==> src/rtl/reg2tl_adapter.sv <==
`default_nettype none
// ============================================================================
// Module   : reg2tl_adapter
// Purpose  : Bridges a simple req/gnt register host onto a TL-UL A/D channel
//            pair, one outstanding transaction at a time.
// Revision : 1.0
// ============================================================================
module reg2tl_adapter #(
    parameter int unsigned SOURCE_ID          = 0,
    parameter int unsigned TL_A_WIDTH_OPCODE  = 3,
    parameter int unsigned TL_A_WIDTH_PARAM   = 3,
    parameter int unsigned TL_A_WIDTH_SIZE    = 2,
    parameter int unsigned TL_A_WIDTH_SOURCE  = 8,
    parameter int unsigned TL_A_WIDTH_ADDRESS = 32,
    parameter int unsigned TL_A_WIDTH_MASK    = 4,
    parameter int unsigned TL_A_WIDTH_DATA    = 32,
    parameter int unsigned TL_D_WIDTH_OPCODE  = 3,
    parameter int unsigned TL_D_WIDTH_PARAM   = 3,
    parameter int unsigned TL_D_WIDTH_SIZE    = 2,
    parameter int unsigned TL_D_WIDTH_SOURCE  = 8,
    parameter int unsigned TL_D_WIDTH_SINK    = 1,
    parameter int unsigned TL_D_WIDTH_DATA    = 32
) (
    input  logic                          clk,
    input  logic                          rst,

    input  logic                          host_i_req,
    output logic                          host_o_gnt,
    input  logic                          host_i_we,
    input  logic [TL_A_WIDTH_ADDRESS-1:0] host_i_addr,
    input  logic [TL_A_WIDTH_MASK-1:0]    host_i_wmask,
    input  logic [TL_A_WIDTH_DATA-1:0]    host_i_wdata,
    output logic                          host_o_rvalid,
    output logic [TL_D_WIDTH_DATA-1:0]    host_o_rdata,
    output logic                          host_o_err,

    output logic [TL_A_WIDTH_OPCODE-1:0]  tl_o_a_opcode,
    output logic [TL_A_WIDTH_PARAM-1:0]   tl_o_a_param,
    output logic [TL_A_WIDTH_SIZE-1:0]    tl_o_a_size,
    output logic [TL_A_WIDTH_SOURCE-1:0]  tl_o_a_source,
    output logic [TL_A_WIDTH_ADDRESS-1:0] tl_o_a_address,
    output logic [TL_A_WIDTH_MASK-1:0]    tl_o_a_mask,
    output logic [TL_A_WIDTH_DATA-1:0]    tl_o_a_data,
    output logic                          tl_o_a_corrupt,
    output logic                          tl_o_a_valid,
    input  logic                          tl_i_a_ready,

    input  logic [TL_D_WIDTH_OPCODE-1:0]  tl_i_d_opcode,
    input  logic [TL_D_WIDTH_PARAM-1:0]   tl_i_d_param,
    input  logic [TL_D_WIDTH_SIZE-1:0]    tl_i_d_size,
    input  logic [TL_D_WIDTH_SOURCE-1:0]  tl_i_d_source,
    input  logic [TL_D_WIDTH_SINK-1:0]    tl_i_d_sink,
    input  logic                          tl_i_d_denied,
    input  logic [TL_D_WIDTH_DATA-1:0]    tl_i_d_data,
    input  logic                          tl_i_d_corrupt,
    input  logic                          tl_i_d_valid,
    output logic                          tl_o_d_ready
);

    localparam logic [1:0] S_IDLE   = 2'd0;
    localparam logic [1:0] S_A_SEND = 2'd1;
    localparam logic [1:0] S_D_WAIT = 2'd2;
    localparam logic [1:0] S_RESP   = 2'd3;

    localparam logic [TL_A_WIDTH_OPCODE-1:0] C_A_GET          = TL_A_WIDTH_OPCODE'(4);
    localparam logic [TL_A_WIDTH_OPCODE-1:0] C_A_PUT_FULL     = TL_A_WIDTH_OPCODE'(0);
    localparam logic [TL_A_WIDTH_OPCODE-1:0] C_A_PUT_PARTIAL  = TL_A_WIDTH_OPCODE'(1);
    localparam logic [TL_D_WIDTH_OPCODE-1:0] C_D_ACK          = TL_D_WIDTH_OPCODE'(0);
    localparam logic [TL_D_WIDTH_OPCODE-1:0] C_D_ACK_DATA     = TL_D_WIDTH_OPCODE'(1);
    localparam logic [TL_A_WIDTH_SOURCE-1:0] C_A_SOURCE       = TL_A_WIDTH_SOURCE'(SOURCE_ID);
    localparam logic [TL_D_WIDTH_SOURCE-1:0] C_D_SOURCE       = TL_D_WIDTH_SOURCE'(SOURCE_ID);
    localparam logic [TL_A_WIDTH_SIZE-1:0]   C_A_SIZE_WORD    = TL_A_WIDTH_SIZE'(2);

    logic [1:0]                    state_q,  state_d;
    logic                          we_q,     we_d;
    logic [TL_A_WIDTH_ADDRESS-1:0] addr_q,   addr_d;
    logic [TL_A_WIDTH_MASK-1:0]    wmask_q,  wmask_d;
    logic [TL_A_WIDTH_DATA-1:0]    wdata_q,  wdata_d;
    logic [TL_D_WIDTH_DATA-1:0]    rdata_q,  rdata_d;
    logic                          err_q,    err_d;

    logic w_grant;
    logic w_aligned;
    logic w_d_accept;
    logic w_d_err;

    // Response fields that carry no meaning for single-beat word accesses.
    logic unused_d_fields;
    assign unused_d_fields = ^{tl_i_d_param, tl_i_d_size, tl_i_d_sink};

    assign w_grant    = (state_q == S_IDLE) && host_i_req;
    assign w_aligned  = (host_i_addr[1:0] == 2'b00);
    assign w_d_accept = (state_q == S_D_WAIT) && tl_i_d_valid;

    // The expected ack type depends on the direction of the latched request.
    always_comb begin
        w_d_err = tl_i_d_denied || tl_i_d_corrupt || (tl_i_d_source != C_D_SOURCE);
        if (we_q) begin
            w_d_err = w_d_err || (tl_i_d_opcode != C_D_ACK);
        end else begin
            w_d_err = w_d_err || (tl_i_d_opcode != C_D_ACK_DATA);
        end
    end

    always_ff @(posedge clk) begin
        if (rst) begin
            state_q <= S_IDLE;
            we_q    <= 1'b0;
            addr_q  <= '0;
            wmask_q <= '0;
            wdata_q <= '0;
            rdata_q <= '0;
            err_q   <= 1'b0;
        end else begin
            state_q <= state_d;
            we_q    <= we_d;
            addr_q  <= addr_d;
            wmask_q <= wmask_d;
            wdata_q <= wdata_d;
            rdata_q <= rdata_d;
            err_q   <= err_d;
        end
    end

    always_comb begin
        state_d = state_q;
        case (state_q)
            S_IDLE: begin
                if (host_i_req) begin
                    state_d = w_aligned ? S_A_SEND : S_RESP;
                end
            end
            S_A_SEND: begin
                if (tl_i_a_ready) begin
                    state_d = S_D_WAIT;
                end
            end
            S_D_WAIT: begin
                if (tl_i_d_valid) begin
                    state_d = S_RESP;
                end
            end
            S_RESP: begin
                state_d = S_IDLE;
            end
            default: begin
                state_d = S_IDLE;
            end
        endcase
    end

    always_comb begin
        we_d    = we_q;
        addr_d  = addr_q;
        wmask_d = wmask_q;
        wdata_d = wdata_q;
        rdata_d = rdata_q;
        err_d   = err_q;
        if (w_grant) begin
            we_d    = host_i_we;
            addr_d  = host_i_addr;
            wmask_d = host_i_wmask;
            wdata_d = host_i_wdata;
        end
        // A misaligned request completes locally without touching the bus.
        if (w_grant && !w_aligned) begin
            rdata_d = '0;
            err_d   = 1'b1;
        end else if (w_d_accept) begin
            err_d   = w_d_err;
            rdata_d = (!we_q && !w_d_err) ? tl_i_d_data : '0;
        end
    end

    always_comb begin
        host_o_gnt    = !rst && (state_q == S_IDLE) && host_i_req;
        tl_o_a_valid  = !rst && (state_q == S_A_SEND);
        tl_o_d_ready  = !rst && (state_q == S_D_WAIT);
        host_o_rvalid = !rst && (state_q == S_RESP);
    end

    always_comb begin
        tl_o_a_param   = '0;
        tl_o_a_size    = C_A_SIZE_WORD;
        tl_o_a_source  = C_A_SOURCE;
        tl_o_a_address = addr_q;
        tl_o_a_corrupt = 1'b0;
        if (we_q) begin
            tl_o_a_opcode = (wmask_q == {TL_A_WIDTH_MASK{1'b1}}) ? C_A_PUT_FULL : C_A_PUT_PARTIAL;
            tl_o_a_mask   = wmask_q;
            tl_o_a_data   = wdata_q;
        end else begin
            tl_o_a_opcode = C_A_GET;
            tl_o_a_mask   = '1;
            tl_o_a_data   = '0;
        end
    end

    assign host_o_rdata = rdata_q;
    assign host_o_err   = err_q;

endmodule
`default_nettype wire

==> config.mk <==
export PLATFORM = ihp-sg13g2
export DESIGN_NAME = reg2tl_adapter
export DESIGN_NICKNAME = d
export VERILOG_FILES = /design/src/rtl/reg2tl_adapter.sv
export SDC_FILE = /design/constraint.sdc
export NUM_CORES = 1
export LEC_CHECK = 0
export BUFFER_PORTS_ARGS = -buffer_cell sg13g2_buf_4
export CORE_MARGIN = 25
export CORE_UTILIZATION = 45
export DETAILED_ROUTE_END_ITERATION = 12
export GPL_TIMING_DRIVEN = 0
export HOLD_SLACK_MARGIN = 0.15
export MAX_ROUTING_LAYER = Metal4
export PLACE_DENSITY = 0.82
export SLEW_MARGIN = 30
export SYNTH_ARGS = -nofsm -noshare
export SYNTH_HDL_FRONTEND = slang
export SYNTH_SLANG_ARGS = --single-unit
==> constraint.sdc <==
create_clock -name clk -period 1.9 [get_ports clk]
set_input_delay 0.095 -clock clk [delete_from_list [all_inputs] [get_ports clk]]
set_output_delay 0.095 -clock clk [all_outputs]
set_load 0.02 [all_outputs]
[After elaboration in Yosys (flattened, before gate mapping)]
Index checks and enable logic that the tools add are counted.
Word-level totals
  output and inout port bits: 122
  bits of input ports: 125
  bits in registers: 104
Cells by class
  reduce and logical (&&, ||, !) cells: 24
  eq/ne operators: 8
  multiplexer cells: 13
Operator list (number)
  2-to-1 mux 32 bit: 2
  logical AND 1 bit: 9
  2-to-1 mux 2 bit: 4
  one-hot mux 2 bit (4 select lines): 1
  nonzero test 8 bit: 1
  != test 2 bit, second input constant: 3
  equality test 2 bit, second input constant: 2
  equality test 4 bit, second input constant: 1
  zero test 1 bit: 4
  zero test 2 bit: 2
  logical OR 1 bit: 4
  2-to-1 mux 1 bit: 4
  2-to-1 mux 4 bit: 1
  2-to-1 mux 3 bit: 1
  != test 3 x 1 -> 1 bit, second input constant: 1
  AND reduction 3 bit: 1
  nonzero test 3 bit: 1
  equality test 2 x 1 -> 1 bit, second input constant: 1
  nonzero test 2 bit: 1
  OR reduction 2 bit: 1

[Longest topological paths before layout]
Gate-level depths: netlist of run 1.
  depth in word-level cells: 7
  depth in mapped cells: 7
  depth with buffers taken out: 4

[Least setup slack after synthesis of run 1]
No wires, ideal clock.
  path kind: register to register
  start: reg state_q[0]
  end: reg rdata_q[10], in the netlist host_o_rdata[10]
  path slack: 0.654 ns
  setup time: 0.116 ns
  data required time: 1.784 ns
  cell stages (with the launch flop): 6
  buffers on the path: 1
  arrival: 1.129 ns
  cell sequence: dfrbpq_1 -> nand3b_1 -> or4_1 -> nor4_2 -> buf_8 -> a21o_1
Between the ends
  longest elaborated chain between the ends: 4
RTL lines
  start: declaration: line 74  | logic [1:0] state_q, state_d;
  start signal: assignment: line 115  | state_q <= state_d;
  zero test 2 bit: line 91  | assign w_grant = (state_q == S_IDLE) && host_i_req;
  logical AND 1 bit: line 91
  logical AND 1 bit: line 166  | if (w_grant && !w_aligned) begin
  OR reduction 2 bit (no line)
  end signal: assignment: line 120  | rdata_q <= rdata_d;
  end: declaration: line 79  | logic [TL_D_WIDTH_DATA-1:0] rdata_q, rdata_d;
Several ways; a longest one is shown, not always the timed one.
A chain may end at the register's enable or synchronous reset.

[Worst setup path in the final report of run 1]
  start: reg state_q[0]
  end: reg wdata_q[18]
Between the ends
  longest elaborated chain between the ends: 2
RTL lines
  zero test 2 bit: line 91
  logical AND 1 bit: line 91
  end signal: assignment: line 119  | wdata_q <= wdata_d;
  end: declaration: line 78  | logic [TL_A_WIDTH_DATA-1:0] wdata_q, wdata_d;
No other way between the ends.

==> results.toml, run 1 <==
[layout]
fin_cells = 1049
seq_area_mm2 = 0.005095
syn_to_final_growth_pct = 80.27
multi_input_area_mm2 = 0.002974
fin_util_pct = 83.32
nets = 1168
drive_gt1_share_pct = 23.83
fill_cells = 635
insertedDiodeCount = 0

[cts]
cts.path.max_buffers = 2
cts_tree = "built"
cts.sinks = 104
cts_made_buffers = 17
cts_root_buf = "buf_8"
clkLatencyLatePin_ns = 0.31
cts.reportedPaths.clkPinSlew_ns = 0.03
h-tree-depth = 4

[floorplanning]
tap_cells = 0
die_h_um = 189.2
row_count = 36
dieArea_mm2 = 0.03581
die_x_um = 189.2
core_area_mm2 = 0.01888
initial_utilization_pct = 46.22
io_pins = 247

[logic_synthesis]
netlist_top_cells_area = "dfrbpq_1 (58%), nand2_1 (12%), a21oi_1 (7.5%), a21o_1 (4.7%), buf_1 (4.2%)"
synthXorXnorAreaFrac_pct = 0
synth-seq-cells = 104
synthMuxAreaShare_pct = 0
synth_comb_area_leader = "simple AND/OR/NAND/NOR gates"
yosysWarnings = 1
yosys.area.top_type = "dfrbpq_1"
synth-simple-area-share_pct = 21.83
seq_area_frac_synth_pct = 58.39
syn_area_mm2 = 0.008725
synth_top_area_share_pct = 58.39
synthCells = 535
ys_top_cells_by_count = "nand2_1 (140), dfrbpq_1 (104), a21oi_1 (72), buf_1 (51), nor3_1 (38)"
synth.most_common_cell = "nand2_1"
synthFlopType = "dfrbpq_1"
ys_types = 20
syn_area_per_cell_um2 = 16.31
synth_compound_gate_area_share_pct = 12.25

[worst_setup_path]
crit_end = "wdata_q[18]"
path_class = "reg2reg"
reg2reg_depth = 9
endpoint_kind = "flip-flop"
startpoint = "state_q[0]"
cp-start-kind = "flip-flop"
timing.rr.end = "wdata_q[18]"
cp.arrival_ns = 1.95
critPathMaxFanout = 8
r2r_slack_ns = 0.13
r2r_start = "state_q[0]"
crit_required_ns = 2.08

[timing]
clock.fmax_mhz = 565.2
final_max_slew_viol_count = 0
min_period_ns = 1.769
clock_skew_ns = 0.01561
tns_ns = 0
finalCritPeriodShare_pct = 93.13
rsz0062_at_grt = "no"
worst_slack_ns = 0.1306
setup_viol = 0
max_slew_margin_pct = 86.25
drv_fanout = 1
worstMarginPinSlew_ns = 0.3449
hold_viol_final = 0

[global_route]
busiest_layer = "Metal2"
grt_pass1_wl_um = 43660
grt_util_metal4_pct = 0.7523
antenna_found_initial = 0
grt_pass1_vias = 5488
use_metal3_pct = 14.01
grt_max_degree = 17
gr-usage-metal2_pct = 31.38
overflow = 0
grt_usage_pct = 15.26

[drt]
first_pass_iters = 5
via_per_inst = 5.060
drc = 0
wl_um = 29610
dr_total_vias = 5308
drtAntennaViolNets = 0
drt_iter0_markers = 395
wire_per_inst_um = 28.23

[power_and_ir_drop]
power_density_mw_per_mm2 = 371.6
power_leakage_nw = 369.6
power_mw = 5.845
peakVddDrop_mv = 11.86

[worst_hold_path]
hold_path_class = "in2reg"

[job]
maxCapViolCount = 0

[outcome]
status = "complete, but fails checks"
violations = "max-fanout violations"

[placed_design]
port_buffers = 224
dp_slack_ns = 0.1150
dp_cells = 911
gp_congestion = 0.7753
dp_hpwl_um = 21690
==> how the worst min path moves through the flow <==
stage                                    to  cells after the start  slack, ns            from
after floorplan           tl_o_a_address[0]                      2       0.20  host_i_addr[0]
after global placement    tl_o_a_address[9]                      3       0.27  host_i_addr[9]
after detailed placement  tl_o_a_address[5]                      3       0.27  host_i_addr[5]
after CTS                        state_q[1]                      3       0.15             rst
after global routing             state_q[1]                      3       0.18             rst
final                            state_q[1]                      3       0.15             rst
==> cells in the final DEF (no fill, tap or decap) <==
cell type      instances
nand3b_1               1
nor4_2                 2
buf_8                  5
dlygate4sd3_1        112
inv_1                 45
and2_1                33
a21oi_1               72
nand2_2                1
nand2b_1               6
buf_4                224
buf_2                  2
tielo                 14
nand3_1                2
buf_16                16
nor2_1                 5
buf_1                 84
dfrbpq_1             104
nand4_1                1
tiehi                105
nand2_1              140
a21o_1                32
o21ai_1                1
or4_1                  4
nor3_1                38
==> per-stage QoR <==
step                hold slack, ns  instance area [um2]
floorplan                   0.2008                 9575
global placement            0.2658                12830
detailed placement          0.2679                13080
CTS                         0.1510                15700
global route                0.1825                15730
finish                      0.1521                15730
==> routing by layer <==
metal   routed length (um)  part of all wire, %
Metal5                   0                    0
Metal4                1417                  4.8
Metal3               10830                   37
Metal2               17360                   59
==> worst max-delay path, stage by stage, from the launching register on <==
cell and delay (ns):
dfrbpq_1 0.24, nor3_1 0.12, buf_1 0.18, buf_1 0.14, buf_2 0.14, buf_1 0.13
buf_2 0.14, nand2_1 0.07, a21oi_1 0.09, dlygate4sd3_1 0.39
==> state kept, by name, summed over array words and instances, names as in the netlist <==
name / cells
host_o_rdata: 32
state_q: 2
we_q: 1
tl_o_a_address: 32
wdata_q: 32
wmask_q: 4
host_o_err: 1
==> cell families (layout without fill, tap and decap cells) <==
group	count (synthesis)	count (layout)
AO/OA/AOI/OAI	105	105
buffers and inverters	91	488
flip-flops	104	104
other	2	119
AND/OR/NAND/NOR	233	233
==> power by group <==
group / switching [mW] / internal [mW] / total [mW]
logic: 0.365 / 0.408 / 0.773
clock network: 0.649 / 1.27 / 1.92
registers: 0.0447 / 3.10 / 3.15
total: 1.06 / 4.79 / 5.84
==> area by class of cell <==
cell class / instances / area share, %
repair buffers: 372 / 34.09
flip-flops and latches: 104 / 32.39
multi-input cells: 338 / 18.91
tie cells: 119 / 5.491
clock buffers: 17 / 4.764
plain buffers: 54 / 2.803
inverters: 37 / 1.280
clock inverters: 8 / 0.2768
==> repair_timing <==
action / CTS / global route
hold buffers: 112 / 0
endpoints found under the setup margin: 0 / 25
gates resized for setup: 0 / 2
hold endpoints to repair: 104 / 0
setup buffers: 0 / 1
Power figures use the tool's default switching activity.
==> inputs of run 2 (changes only) <==
--- a/config.mk
+++ b/config.mk
@@ -7,12 +7,12 @@
 export LEC_CHECK = 0
 export BUFFER_PORTS_ARGS = -buffer_cell sg13g2_buf_4
 export CORE_MARGIN = 25
-export CORE_UTILIZATION = 45
+export CORE_UTILIZATION = 52
 export DETAILED_ROUTE_END_ITERATION = 12
 export GPL_TIMING_DRIVEN = 0
 export HOLD_SLACK_MARGIN = 0.15
 export MAX_ROUTING_LAYER = Metal4
-export PLACE_DENSITY = 0.82
+export PLACE_DENSITY = 0.93
 export SLEW_MARGIN = 30
 export SYNTH_ARGS = -nofsm -noshare
 export SYNTH_HDL_FRONTEND = slang
==> run 2 against run 1 <==
The run still ends with max-fanout violations unresolved. Flip-flop and latch count is the same. Final area fell by 1.9%. Maximum frequency is 6.7% lower. Largest cell class unchanged.
==> results.toml, run 2 (synthesized netlist as in run 1, its figures left out) <==
[global_route]
overflow = 0
antenna_found_initial = 0
grt_pass1_wl_um = 55010
grt_usage_pct = 22.18
grt_max_degree = 17
grt_pass1_vias = 6323

[placed_design]
gp_congestion = 0.7145
port_buffers = 224
dp_hpwl_um = 22170
dp_cells = 911

[worst_hold_path]
hold-path-endpoint = "wdata_q[4]"
hold_path_class = "in2reg"
holdPathStages = 4
min_from = "rst"

[worst_setup_path]
reg2reg_depth = 9
timing.rr.end = "wdata_q[18]"
endpoint_kind = "flip-flop"
critPathSlowestCell = "dlygate4sd3_1"
path_class = "reg2reg"
critPathMaxFanout = 8
cp_common_cell = "buf_2"
r2r_start = "state_q[0]"
crit_buf_inv = 6
cp.arrival_ns = 2.12
startpoint = "state_q[0]"
crit_required_ns = 2.12
crit_chain = "nor3_1 > buf_2 > buf_1 > buf_2 > buf_1 > buf_2 > nand2_1 > a21oi_1 > dlygate4sd3_1"
cp-start-kind = "flip-flop"
r2r_slack_ns = 0.004
crit_family = "buffers and inverters"
cp_slowest_stage_delay_ns = 0.39

[cts]
cts_made_buffers = 17
clkLatencyLatePin_ns = 0.34
cts_tree = "built"
cts.path.max_buffers = 2
h-tree-depth = 4
cts_root_buf = "buf_4"
cts.sinks = 104
cts.reportedPaths.clkPinSlew_ns = 0.04

[drt]
dr_total_vias = 6895
first_pass_iters = 4
drc = 0
wire_per_inst_um = 41.20
drtAntennaViolNets = 0
via_per_inst = 6.554
drt_iter0_markers = 680
wl_um = 43340

[layout]
fin_cells = 1052
nets = 1171
layout_common_cells = "buf_4 (225), nand2_1 (140), dlygate4sd3_1 (115)"
insertedDiodeCount = 0
layout_commonest_cell = "buf_4"
syn_to_final_growth_pct = 76.75
drive_gt1_share_pct = 23.86

[power_and_ir_drop]
power_leakage_nw = 242.3
peakVddDrop_mv = 4.433
switching_power_mw = 1.149
p_comb_share_pct = 16.4
p_clk_share_pct = 24.1
power_mw = 5.307
p_seq_share_pct = 59.5
netSwitchingFraction_pct = 21.66
p_int_mw = 4.157
power_density_mw_per_mm2 = 344.1

[outcome]
violations = "max-fanout violations"
status = "complete, but fails checks"

[job]
maxCapViolCount = 0

[timing]
min_period_ns = 1.896
worstMarginPinSlew_ns = 0.4380
clock.fmax_mhz = 527.3
clock_skew_ns = 0.006099
drv_fanout = 1
hold_viol_final = 0
setup_viol = 0
tns_ns = 0
max_slew_margin_pct = 82.53
final_max_slew_viol_count = 0
finalCritPeriodShare_pct = 99.81

[floorplanning]
row_count = 33
tap_cells = 0
io_pins = 247
die_h_um = 179.5
die_x_um = 179.5
core_area_mm2 = 0.01605
initial_utilization_pct = 54.38
dieArea_mm2 = 0.03223
run 2: changes by cell type in the layout (fill, tap and decap cells not counted), sizes merged:
cell / previous run / this run
dlygate4sd3: 112 / 115
run 2: routing by layer:
layer / vias up / global-route usage [%] / routed length (um)
Metal2: 3290 / 44.84 / 19980
Metal1: 2703 / - / -
Metal3: 902 / 18.87 / 14500
Metal5: - / - / 0
Metal4: 0 / 3.815 / 8867
run 2: how the worst max path moves through the flow:
stage / cells after the start / slack, ns / endpoint
4_1_cts: 9 / 0.04 / wdata_q[18]
2_1_floorplan: 5 / 0.65 / host_o_rdata[10]
5_1_grt: 9 / -0.05 / wdata_q[18]
3_5_place_dp: 6 / 0.17 / host_o_rdata[24]
6_report: 9 / 0.004 / wdata_q[18]
3_3_place_gp: 5 / 0.43 / host_o_rdata[16]
run 2: power groups by stage:
stage	sequential [mW]	clock, mW	combinational [mW]
2_1_floorplan	3.19	0	0.234
3_3_place_gp	3.17	0	0.537
3_5_place_dp	3.17	0	0.587
4_1_cts	3.14	1.20	0.752
5_1_grt	3.16	1.34	0.913
6_report	3.16	1.28	0.869
run 2: layout make-up:
cell class	instances	area, um2
tie	119	863.7
fill	241	624.2
multi-input combinational	338	2974
clock inverter	8	43.55
buffer	54	442.7
clock buffer	17	391.9
inverter	37	201.4
timing repair buffer	375	5411
sequential	104	5095
run 2: worst reg2reg max path, stage delays in order, from the launching register on:
cell and delay, ns:
dfrbpq_1 0.25, nor3_1 0.16, buf_2 0.17, buf_1 0.16
buf_2 0.18, buf_1 0.15, buf_2 0.17, nand2_1 0.08
a21oi_1 0.07, dlygate4sd3_1 0.39
run 2: per-stage QoR:
stage,instance area (um2),utilization (%),worst slack [ns],hold WS (ns)
after global routing,15420,96.11,-0.05342,0.2603
final,15420,96.11,0.003627,0.2697
after global placement,12830,79.93,0.4269,0.2649
after detailed placement,13080,81.51,0.1717,0.2687
after floorplan,9575,-,0.6541,0.2008
after CTS,15390,95.93,0.04166,0.1963
run 2: repair_timing:
action	in CTS	in global routing
endpoints found under the setup margin	0	27
hold buffers	115	0
hold endpoints to repair	104	0
resized for setup	0	3
setup buffers	0	1
==> inputs of run 3 (changes only) <==
--- a/config.mk
+++ b/config.mk
@@ -6,7 +6,7 @@
 export NUM_CORES = 1
 export LEC_CHECK = 0
 export BUFFER_PORTS_ARGS = -buffer_cell sg13g2_buf_4
-export CORE_MARGIN = 25
+export CORE_MARGIN = 17
 export CORE_UTILIZATION = 52
 export DETAILED_ROUTE_END_ITERATION = 12
 export GPL_TIMING_DRIVEN = 0
==> run 3 against run 2 <==
The run still ends with max-fanout violations unresolved. Sequential share of layout area fell by 0.12 points. Core utilization barely moved. Critical path depth fell by 1. First-iteration DRC count rose by 39%. Via count rose by 2.5%. Routed wire length fell by 0.69%. Hold slack improved by 0.045 ns. Die area fell by 17%. Count of clock-buffer cells in the layout did not move. Largest cell class unchanged. Highest routed layer unchanged.
==> results.toml, run 3 (synthesized netlist as in run 1, its figures left out) <==
[layout]
insertedDiodeCount = 0
multi_input_area_mm2 = 0.002974
syn_to_final_growth_pct = 77.40
seq_area_mm2 = 0.005095
layout_common_cells = "buf_4 (225), nand2_1 (140), dlygate4sd3_1 (117)"
nets = 1176
layout_commonest_cell = "buf_4"
fill_cells = 218
fin_util_pct = 96.10
drive_gt1_share_pct = 23.84

[global_route]
overflow = 0
grt_pass1_vias = 6272
grt_pass1_wl_um = 53690
antenna_found_initial = 0
grt_max_degree = 17
grt_usage_pct = 25.91

[drt]
drc = 0
wl_um = 43040
via_per_inst = 6.688
dr_total_vias = 7069
drt_iter0_markers = 944
first_pass_iters = 7
wire_per_inst_um = 40.72
drtAntennaViolNets = 0

[power_and_ir_drop]
peakVddDrop_mv = 16.94
power_density_mw_per_mm2 = 344.9
switching_power_mw = 1.176
p_clk_share_pct = 24.2
p_comb_share_pct = 16.6
power_leakage_nw = 246.3
p_seq_share_pct = 59.2
netSwitchingFraction_pct = 22.03
p_int_mw = 4.162

[timing]
setup_viol = 0
worstMarginPinSlew_ns = 0.2577
finalCritPeriodShare_pct = 99.66
worst_slack_ns = 0.006513
max_slew_margin_pct = 89.72
final_max_slew_viol_count = 0
drv_fanout = 1
clock.fmax_mhz = 528.1
clock_skew_ns = 0.008073
tns_ns = 0
timing.hold.ws_ns = 0.3150
hold_viol_final = 0
min_period_ns = 1.893

[cts]
h-tree-depth = 4
clkLatencyLatePin_ns = 0.34
cts.reportedPaths.clkPinSlew_ns = 0.04
cts.sinks = 104
cts_root_buf = "buf_4"
cts_tree = "built"
cts_made_buffers = 17
cts.path.max_buffers = 2

[placed_design]
gp_congestion = 0.7077
port_buffers = 224
dp_slack_ns = 0.1735
dp_hpwl_um = 20170

[worst_setup_path]
critPathSlowestCell = "dlygate4sd3_1"
path_class = "reg2reg"
crit_required_ns = 2.12
crit_chain = "inv_1 > nand3_1 > buf_1 > buf_1 > buf_1 > nand2_1 > a21oi_1 > dlygate4sd3_1"
critPathMaxFanout = 8
cp-start-kind = "flip-flop"
endpoint_kind = "flip-flop"
cp_slowest_stage_delay_ns = 0.39
crit_buf_inv = 5
cp.arrival_ns = 2.11
crit_family = "buffers and inverters"
cp_common_cell = "buf_1"

[worst_hold_path]
hold_path_class = "reg2reg"

[outcome]
violations = "max-fanout violations"
status = "complete, but fails checks"

[floorplanning]
tap_cells = 0
initial_utilization_pct = 54.17
row_count = 33
die_x_um = 163.5
dieArea_mm2 = 0.02674
die_h_um = 163.5
io_pins = 247
core_area_mm2 = 0.01611

[job]
maxCapViolCount = 0
## run 3: cell count changes in the layout (fill, tap and decap cells not counted)
cell,previous run,this run
buf_1,83,85
dlygate4sd3_1,115,117
buf_2,3,4
## run 3: timing repair
| item | in CTS | in global routing |
|---|---|---|
| setup buffers | 0 | 4 |
| hold buffers | 117 | 0 |
| hold endpoints to repair | 104 | 0 |
| setup endpoints to repair | 0 | 29 |
| gates resized for setup | 0 | 3 |
## run 3: stage by stage
step                      area, um2  instances  total power, mW
after floorplan                9575        652            3.422
after global placement        12830        876            3.700
after detailed placement      13080        911            3.756
after CTS                     15430       1053            5.101
after global routing          15480       1057            5.421
final                         15480       1057            5.338
## run 3: final cells by class
class,instances,area share [%]
flip-flops and latches,104,32.92
repair buffers,380,35.32
inverters,37,1.301
multi-input cells,338,19.21
tie cells,119,5.580
clock buffers,17,2.532
clock inverters,8,0.2813
plain buffers,54,2.860
## run 3: tightest hold or removal path, delay by kind of cell, from the launching register on
kind / cells / cell delay [ns]
AOI/OAI and AO/OA: 1 / 0.06
and+or+nand+nor: 1 / 0.04
DFF: 1 / 0.18
## run 3: worst paths after layout
| kind | from | end | slack [ns] | depth (start not counted) |
|---|---|---|---|---|
| setup / recovery | state_q[1] | wdata_q[28] | 0.007 | 8 |
| hold / removal | wdata_q[7] | wdata_q[7] | 0.32 | 2 |
| setup reg to reg | state_q[1] | wdata_q[28] | 0.007 | 8 |
| hold reg to reg | wdata_q[7] | wdata_q[7] | 0.32 | 2 |
## run 3: power by group through the flow
stage | Combinational (mW) | Clock [mW] | Sequential (mW)
after floorplan | 0.234 | 0 | 3.19
after global placement | 0.533 | 0 | 3.17
after detailed placement | 0.583 | 0 | 3.17
after CTS | 0.749 | 1.21 | 3.14
after global routing | 0.918 | 1.34 | 3.16
final | 0.886 | 1.29 | 3.16
## run 3: layer usage
| layer | part of all wire [%] | vias up | GRT usage [%] | wire length, um |
|---|---|---|---|---|
| Metal1 | - | 2721 | - | - |
| Metal5 | 0 | - | - | 0 |
| Metal4 | 20 | 0 | 4.798 | 8750 |
| Metal2 | 46 | 3410 | 53.76 | 19980 |
| Metal3 | 33 | 938 | 20.70 | 14300 |
